==> src/rtl/icache_pkg.sv <==
// Shared types and constants for the two-way read-only instruction cache.
package icache_pkg;

    typedef enum logic [1:0] {
        IDLE,
        FETCH,
        FILL
    } state_t;

    localparam int WORDS_PER_LINE = 4;
    localparam int LINE_W         = 128;

    // Number of index bits needed to address SETS sets (SETS is a power of two).
    function automatic int idx_width(input int sets);
        int w;
        w = 0;
        for (int unsigned i = 0; i < 31; i++) begin
            if ((1 << i) < sets) w = int'(i) + 1;
        end
        return w;
    endfunction

endpackage

==> src/rtl/icache_way.sv <==
// One cache way: valid/tag/data arrays, combinational lookup, synchronous line fill.
module icache_way
    import icache_pkg::*;
#(
    parameter  int SETS  = 8,
    parameter  int TAG_W = 25,
    localparam int IDX_W = idx_width(SETS)
) (
    input  logic              clk,
    input  logic              clr,
    input  logic              we,
    input  logic [IDX_W-1:0]  idx,
    input  logic [TAG_W-1:0]  tag,
    input  logic [1:0]        off,
    input  logic [LINE_W-1:0] line_in,
    output logic              hit,
    output logic              valid,
    output logic [31:0]       word
);

    logic [SETS-1:0]   valid_q;
    logic [TAG_W-1:0]  tag_q  [SETS];
    logic [LINE_W-1:0] data_q [SETS];

    // Only valid bits are cleared; tag/data keep whatever they held.
    always_ff @(posedge clk) begin
        if (clr) begin
            valid_q <= '0;
        end else if (we) begin
            valid_q[idx] <= 1'b1;
        end
    end

    always_ff @(posedge clk) begin
        if (we) begin
            tag_q[idx]  <= tag;
            data_q[idx] <= line_in;
        end
    end

    assign valid = valid_q[idx];
    assign hit   = valid_q[idx] && (tag_q[idx] == tag);
    assign word  = data_q[idx][32*off +: 32];

endmodule

==> src/rtl/icache_2way_ro.sv <==
// Two-way set-associative read-only instruction cache with per-set LRU.
// Optional whole-cache flush port enabled by defining ICACHE_FLUSH_EN.
module icache_2way_ro
    import icache_pkg::*;
#(
    parameter int ADDR_W = 30,
    parameter int SETS   = 8
) (
    input  logic              clk,
    input  logic              proc_reset,
`ifdef ICACHE_FLUSH_EN
    input  logic              proc_flush,
`endif
    input  logic              proc_read,
    input  logic              proc_write,
    input  logic [ADDR_W-1:0] proc_addr,
    input  logic [31:0]       proc_wdata,
    output logic [31:0]       proc_rdata,
    output logic              proc_stall,
    output logic              mem_read,
    output logic              mem_write,
    output logic [ADDR_W-3:0] mem_addr,
    input  logic [LINE_W-1:0] mem_rdata,
    output logic [LINE_W-1:0] mem_wdata,
    input  logic              mem_ready
);

    localparam int IDX_W = idx_width(SETS);
    localparam int TAG_W = ADDR_W - 2 - IDX_W;

    state_t state, state_nx;

    logic [IDX_W-1:0] idx;
    logic [TAG_W-1:0] tag;
    logic [1:0]       off;
    logic [SETS-1:0]  lru;

    logic        hit0, hit1, v0, v1;
    logic [31:0] w0, w1;
    logic        fill_we, victim, lru_we, lru_val, clr_all, flush_now;
    logic        unused_inputs;

    assign off       = proc_addr[1:0];
    assign idx       = proc_addr[IDX_W+1:2];
    assign tag       = proc_addr[ADDR_W-1:IDX_W+2];
    assign mem_addr  = proc_addr[ADDR_W-1:2];
    assign mem_write = 1'b0;
    assign mem_wdata = '0;

    assign unused_inputs = ^{proc_write, proc_wdata};

`ifdef ICACHE_FLUSH_EN
    logic flush_pend;

    // A flush seen while busy is held until the fill has finished.
    always_ff @(posedge clk) begin
        if (proc_reset) begin
            flush_pend <= 1'b0;
        end else if (state != IDLE) begin
            if (proc_flush) flush_pend <= 1'b1;
        end else begin
            flush_pend <= 1'b0;
        end
    end

    assign flush_now = (state == IDLE) && (proc_flush || flush_pend);
`else
    assign flush_now = 1'b0;
`endif

    assign clr_all = proc_reset || flush_now;
    assign victim  = !v0 ? 1'b0 : (!v1 ? 1'b1 : lru[idx]);

    icache_way #(.SETS(SETS), .TAG_W(TAG_W)) u_way0 (
        .clk     (clk),
        .clr     (clr_all),
        .we      (fill_we && !victim),
        .idx     (idx),
        .tag     (tag),
        .off     (off),
        .line_in (mem_rdata),
        .hit     (hit0),
        .valid   (v0),
        .word    (w0)
    );

    icache_way #(.SETS(SETS), .TAG_W(TAG_W)) u_way1 (
        .clk     (clk),
        .clr     (clr_all),
        .we      (fill_we && victim),
        .idx     (idx),
        .tag     (tag),
        .off     (off),
        .line_in (mem_rdata),
        .hit     (hit1),
        .valid   (v1),
        .word    (w1)
    );

    always_ff @(posedge clk) begin
        if (proc_reset) begin
            state <= IDLE;
        end else begin
            state <= state_nx;
        end
    end

    always_ff @(posedge clk) begin
        if (clr_all) begin
            lru <= '0;
        end else if (lru_we) begin
            lru[idx] <= lru_val;
        end
    end

    always_comb begin
        state_nx   = state;
        proc_stall = 1'b0;
        proc_rdata = '0;
        mem_read   = 1'b0;
        fill_we    = 1'b0;
        lru_we     = 1'b0;
        lru_val    = 1'b0;
        case (state)
            IDLE: begin
                if (flush_now) begin
                    proc_stall = 1'b1;
                end else if (proc_read) begin
                    if (hit0 || hit1) begin
                        // Way 0 wins a double hit; LRU then points at way 1.
                        proc_rdata = hit0 ? w0 : w1;
                        lru_we     = 1'b1;
                        lru_val    = hit0;
                    end else begin
                        proc_stall = 1'b1;
                        state_nx   = FETCH;
                    end
                end
            end
            FETCH: begin
                proc_stall = 1'b1;
                mem_read   = 1'b1;
                if (mem_ready) begin
                    fill_we  = 1'b1;
                    lru_we   = 1'b1;
                    lru_val  = ~victim;
                    state_nx = FILL;
                end
            end
            FILL: begin
                proc_stall = 1'b1;
                state_nx   = IDLE;
            end
            default: state_nx = IDLE;
        endcase
        // Reset overrides everything: abort any fetch and write nothing.
        if (proc_reset) begin
            state_nx   = IDLE;
            proc_stall = 1'b1;
            proc_rdata = '0;
            mem_read   = 1'b0;
            fill_we    = 1'b0;
            lru_we     = 1'b0;
        end
    end

endmodule

==> config.mk <==
export PLATFORM = ihp-sg13g2
export DESIGN_NAME = icache_2way_ro
export DESIGN_NICKNAME = d
export VERILOG_FILES = /design/src/rtl/icache_pkg.sv /design/src/rtl/icache_way.sv /design/src/rtl/icache_2way_ro.sv
export SDC_FILE = /design/constraint.sdc
export NUM_CORES = 2
export LEC_CHECK = 0
export BUFFER_PORTS_ARGS = -buffer_cell sg13g2_buf_2
export CAP_MARGIN = 20
export CORE_MARGIN = 30
export CORE_UTILIZATION = 61
export DETAILED_ROUTE_END_ITERATION = 7
export GPL_ROUTABILITY_DRIVEN = 0
export PLACE_DENSITY = 0.82
export SLEW_MARGIN = 20
export SYNTH_ARGS = -nofsm -noshare
export SYNTH_HDL_FRONTEND = slang
export SYNTH_SLANG_ARGS = --single-unit
==> constraint.sdc <==
create_clock -name clk -period 3.7 [get_ports clk]
set_input_delay 0.74 -clock clk [delete_from_list [all_inputs] [get_ports clk]]
set_output_delay 0.74 -clock clk [all_outputs]
set_load 0.005 [all_outputs]
Word level (Yosys, flattened, before mapping):

Memories as Yosys holds them, arrays and structs flattened.
Cells that the tools add are included.

* register bits after elaboration: 26
* memory bits (writable): 2448
* memories kept: 4
* bits of input ports: 195
* output and inout port bits: 191

* bitwise gates (word level): 3
* shift-type cells: 2
* mux-type cells: 41
* $lt $le $gt $ge: 2
* reduce and logical (&&, ||, !) cells: 10
* equality and inequality tests: 7

Memory list
* u_way0.data_q: depth 8, width 128, rd ports 1, clocked after memory_dff 0, write ports 1, line icache_way.sv:23 `logic [LINE_W-1:0] data_q [SETS];`
* u_way1.data_q: depth 8, width 128, rd ports 1, clocked after memory_dff 0, write ports 1, line icache_way.sv:23
* u_way0.tag_q: depth 8, width 25, rd ports 1, clocked after memory_dff 0, write ports 1, line icache_way.sv:22 `logic [TAG_W-1:0] tag_q [SETS];`
* u_way1.tag_q: depth 8, width 25, rd ports 1, clocked after memory_dff 0, write ports 1, line icache_way.sv:22

Operators with widths (number)
* variable part select 128 x 8 -> 32 bit: 2
* two-way mux 32 bit: 5
* equality test 25 bit: 2
* two-way mux 1 bit: 24
* OR 8 bit: 2
* binary-select mux 1 bit (select 3 bit): 3
* bitwise mux 8 bit: 1
* two-way mux 2 bit: 3
* != test 2 bit (second input constant): 3
* case mux 1 bit (2 select lines): 3
* logical AND 1 bit: 5
* < comparator 3 x 4 -> 1 bit (second input constant): 1
* case mux 2 bit (2 select lines): 1
* demux 1 bit (select 3 bit): 1
* >= comparator 3 x 1 -> 1 bit (second input constant): 1
* AND reduction 3 bit: 1
* equality test 2 x 1 -> 1 bit (second input constant): 1
* equality test 2 bit (second input constant): 1
* logical NOT 2 bit: 1
* OR reduction 2 bit: 1
* logical NOT 1 bit: 1
* logical OR 1 bit: 1
* NOT 1 bit: 1

Depth between registers and ports, before layout:

* word-level depth: 8
* depth in mapped cells: 17

By module:

A second synthesis with hierarchy kept.

* cells, all modules: 8646
* area, all modules: 210760.2 um^2

By module, submodules not included
* icache_way (u_way1): sequential area each 60354.2 um^2, instances 1, area an instance 103917.7 um^2, cells an instance 4146
* icache_way (u_way0): sequential area each 60354.2 um^2, instances 1, area an instance 103536.7 um^2, cells an instance 4141
* icache_2way_ro: sequential area each 489.9 um^2, instances 1, area an instance 3305.8 um^2, cells an instance 359

Worst setup path before layout:

OpenSTA, ideal clock, no wires.

* path type: input-to-output
* from: input proc_addr[2]
* to: output proc_rdata[27]
* arrival: 2353 ps
* slack: 607 ps
* cell stages on the path: 14
* cell sequence: buf_16 buf_16 buf_8 mux2_1 mux4_1 xnor2_1 nand3_1 or4_1 or4_1 or3_1 buf_8 buf_8 mux2_1 nor2b_2

* word-level cells in the longest chain between the ends: 8
* elaborated cells between the ends (all ways): 20
* classes of those cells: eq/ne (2); shift (2); mux (9); reduce/logical (3); memory (4)

Ends and longest elaborated chain
* from (decl): line icache_2way_ro.sv:16 `input logic [ADDR_W-1:0] proc_addr,`
* branches (longest 4 deep; another with memory (8 x 128 bit))
* two-way mux 32 bit *: line icache_2way_ro.sv:129 `if (hit0 || hit1) begin`
* two-way mux 32 bit *: line icache_2way_ro.sv:128 `end else if (proc_read) begin`
* two-way mux 32 bit *: line icache_2way_ro.sv:124 `case (state)`
* two-way mux 32 bit *: line icache_2way_ro.sv:157 `if (proc_reset) begin`
* to (decl): line icache_2way_ro.sv:18 `output logic [31:0] proc_rdata,`

Every way passes the cells marked *. The select of a mux whose other input is x is not followed.

Worst setup path after layout:

* from: input proc_addr[2]
* to: output proc_rdata[20]

The elaborated chain is that of the path after synthesis.

==> impl_table.tex <==
\begin{tabular}{lr}
\hline
Metric & Value \\
\hline
\multicolumn{2}{l}{\textbf{Synthesis}} \\
\quad Number of storage elements in the synthesis netlist & 2,474 \\
\quad Post-synthesis instance area & 0.2103 mm² \\
\quad Largest cells by area after synthesis & dfrbpq\_1 58\%, mux2\_1 25\%, a22oi\_1 3.2\% \\
\quad Sequential area share after synthesis & 0.5765 \\
\quad Gate count of the mapped netlist & 8,663 \\
\quad Combinational family with the most area after synthesis & multiplexers \\
\quad Most common cell in the synthesized netlist & mux2\_1 \\
\quad Area fraction in compound gates after synthesis & 0.06360 \\
\quad Ranking of synthesized cells by instance count & 2,843 x mux2\_1, 2,474 x dfrbpq\_1, 613 x a22oi\_1 \\
\quad Post-synthesis average cell area & 24.27 µm² \\
\quad Synth Flop Type & dfrbpq\_1 \\
\quad Simple-Gate Fraction of Synth Area & 0.03382 \\
\quad Cell type with the largest total area after synthesis & dfrbpq\_1 \\
\quad Portion of netlist area occupied by mux cells & 0.2637 \\
\quad Proportion of netlist area held by the largest area contributor & 0.5765 \\
\quad Xor and xnor area share after synthesis & 0.003314 \\
\quad Warnings, synthesis & 1 \\
\quad Number of distinct library cells after synthesis & 40 \\
\multicolumn{2}{l}{\textbf{Global routing}} \\
\quad Total global-route track usage & 0.1609 \\
\quad Number of global-route vias before repair & 85,946 \\
\quad Initial antenna violation count & 20 \\
\quad Overflow left after global routing & 0 \\
\quad First-pass GRT wire length & 762,900 µm \\
\quad Largest net degree at the start of global routing & 17 \\
\multicolumn{2}{l}{\textbf{STA}} \\
\quad Final number of hold-violating endpoints & 0 \\
\quad Smallest setup slack after layout & -477.7 ps \\
\quad Final min period & 4178 ps \\
\quad Slew at the pin closest to its max-slew limit & 501.0 ps \\
\quad Unrepaired setup endpoints after global routing & true \\
\quad Pins over their fanout limit & 2 \\
\quad Worst clock skew & 23.11 ps \\
\quad Number of slew-limit violations in the final report & 0 \\
\quad Final worst-path cycle share & 1.129 \\
\quad Relative slew slack & 0.8002 \\
\quad Highest achievable clock rate & 239.4 MHz \\
\quad Final Setup Violations & 33 \\
\multicolumn{2}{l}{\textbf{Floorplanning}} \\
\quad FP Rows & 155 \\
\quad Initial core utilization & 0.6118 \\
\quad Die W & 647.1 µm \\
\quad Placeable core area & 0.3437 mm² \\
\quad Vertical die dimension & 647.1 µm \\
\quad Die area & 0.4187 mm² \\
\quad Tapcells & 0 \\
\quad Number of ports placed on the die boundary & 386 \\
\multicolumn{2}{l}{\textbf{Power}} \\
\quad Power per unit of standard cell area & 267.8 mW/mm² \\
\quad Leakage & 7468 nW \\
\quad Largest voltage drop on the vdd net & 10.53 mV \\
\quad Post-layout total power & 69.59 mW \\
\multicolumn{2}{l}{\textbf{Drt}} \\
\quad Vias per cell & 6.694 \\
\quad Wirelength, routed & 543,500 µm \\
\quad DRC marker count from the first detailed-route iteration & 6,834 \\
\quad Routed wirelength normalized by instance count & 43.01 µm \\
\quad Antenna-violating nets left & 0 \\
\quad DRC viols & 0 \\
\quad Iteration count of the initial detailed-routing pass & 6 \\
\quad Total vias in the final route & 84,588 \\
\multicolumn{2}{l}{\textbf{Layout}} \\
\quad Layout cell share with drive strength beyond 1 & 0.1256 \\
\quad Final core utilization & 0.7561 \\
\quad Final Instance Area & 0.2599 mm² \\
\quad FILL cells & 12,364 \\
\quad \# nets final & 12,816 \\
\quad Layout overhead on the synthesized area & 23.59\% \\
\multicolumn{2}{l}{\textbf{Clock tree}} \\
\quad Level count of the clock H-tree & 6 \\
\quad Master cell of the clock root buffer & buf\_16 \\
\quad CTS sink cnt & 2,474 \\
\quad CTS buffer count & 391 \\
\quad Clk pin slew, worst setup/hold paths & 30 ps \\
\quad Clock tree from TritonCTS & done \\
\quad Worst skew pair latency & 470 ps \\
\quad Clk buf depth & 4 \\
\multicolumn{2}{l}{\textbf{Critical path}} \\
\quad Worst Path Required & 2960 ps \\
\quad Startpoint Class & input port \\
\quad Sort of element at the end of the critical path & primary output \\
\quad Biggest fanout along the worst timing path & 8 \\
\quad Arr. time, crit path & 3440 ps \\
\quad WS Path Type & in -> out \\
\multicolumn{2}{l}{\textbf{Status}} \\
\quad Failing checks & max-fanout violations, negative setup slack \\
\quad Status & complete, but fails checks \\
\multicolumn{2}{l}{\textbf{Min path}} \\
\quad Min-Delay Path Class & reg -> reg \\
\multicolumn{2}{l}{\textbf{Placement}} \\
\quad Count of buffers inserted at the top-level ports & 223 \\
\quad DP Area & 0.2399 mm² \\
\quad Post-placement setup slack & -746.1 ps \\
\quad Post-detail-place hpwl & 407,900 µm \\
\multicolumn{2}{l}{\textbf{Job}} \\
\quad Number of maximum-capacitance constraint violations & 0 \\
\hline
\end{tabular}
-- report_power, final --
group / total (mW) / switching [mW] / internal (mW)
Combinational: 4.79 / 2.43 / 2.36
Sequential: 40.7 / 0.968 / 39.7
Clock: 24.1 / 8.28 / 15.8
-- cell type report --
type,instances,area [µm²],share of cell area
sequential,2474,121200,0.4664
tie,2603,18890,0.07270
timing repair buffer,2098,24580,0.09459
inverter,29,177.8,0.0006843
multi-input combinational,5024,76750,0.2953
clock buffer,402,18230,0.07017
antenna,6,32.66,0.0001257
-- metal layers --
metal   global-route usage  vias up  wire (µm)
Metal5            0.002403        -       2982
Metal4             0.01400      156      36160
Metal3              0.2578     4231     238500
Metal2              0.3813    41268     265900
Metal1                   -    38933          -
-- placed cells by master (no fill, tap or decap), types with 7 or more instances in the layout --
master / synthesis / routed
a21o_1: 16 / 16
nand4_1: 106 / 106
and2_1: 22 / 18
nand3b_1: 14 / 14
nand2b_1: 94 / 94
tiehi: 1 / 2474
buf_8: 104 / 286
buf_1: 608 / 977
mux2_1: 2843 / 2842
buf_2: 187 / 525
a21oi_1: 250 / 245
nand2_1: 108 / 107
or2_1: 50 / 50
or3_1: 7 / 7
buf_4: 226 / 262
nor2b_1: 27 / 24
dfrbpq_1: 2474 / 2474
mux4_1: 101 / 101
xnor2_1: 24 / 24
xor2_1: 24 / 24
buf_16: 9 / 450
nor3_1: 26 / 23
inv_1: 27 / 26
nor2_2: 10 / 21
nand3_1: 107 / 107
tielo: 1 / 129
nor2_1: 155 / 144
a22oi_1: 613 / 613
nor3_2: 14 / 17
or4_1: 9 / 9
and3_1: 12 / 12
o21ai_1: 230 / 230
a221oi_1: 148 / 148
-- state kept, by name, summed over array words and instances (netlist names) --
signal	count
u_way1.valid_q	8
u_way0.data_q	1024
u_way1.data_q	1024
state	2
u_way0.valid_q	8
lru	8
u_way1.tag_q	200
u_way0.tag_q	200
-- logic make-up (layout without fill, tap and decap cells) --
family | count (synthesis) | count (layout)
flip-flops | 2474 | 2474
AND/OR/NAND/NOR | 774 | 774
AO/OA/AOI/OAI | 1258 | 1258
other | 2 | 2609
buffers and inverters | 1163 | 2529
multiplexers | 2944 | 2944
XOR/XNOR | 48 | 48
-- worst max-delay path: stages --
cell,delay [ps]
buf_16,60
buf_1,110
buf_16,90
buf_16,70
mux2_1,150
mux4_1,240
a221oi_1,140
xor2_1,260
and4_1,200
nand4_1,180
buf_4,130
nor3_2,150
o21ai_1,220
buf_8,170
buf_1,100
buf_8,80
nor3_2,180
buf_2,140
-- final timing paths --
check / start / to / slack [ps] / depth (start not counted)
max: proc_addr[2] / proc_rdata[20] / -480 / 18
min: u_way1.tag_q[1][17] / u_way1.tag_q[1][17] / 290 / 2
max reg2reg: u_way1.tag_q[7][22] / lru[0] / 570 / 32
min reg2reg: u_way1.tag_q[1][17] / u_way1.tag_q[1][17] / 290 / 2
-- repair_timing --
| item | 4_1_cts | 5_1_grt |
|---|---|---|
| hold buffers | 0 | 0 |
| setup buffers | 101 | 17 |
| gates cloned | 0 | 0 |
| gates resized for setup | 91 | 31 |
| pin swaps | 53 | 26 |
| setup endpoints to repair | 33 | 41 |
-- metrics by stage --
stage | TNS, ps | hold slack [ps] | std cells
2_1_floorplan | 0 | 262.2 | 11264
3_3_place_gp | -16670 | 271.8 | 12133
3_5_place_dp | -19310 | 277.0 | 12136
4_1_cts | -6335 | 284.0 | 12632
5_1_grt | -17820 | 297.7 | 12635
6_report | -11530 | 285.2 | 12636
No activity file was read; power rests on OpenSTA's default activity.
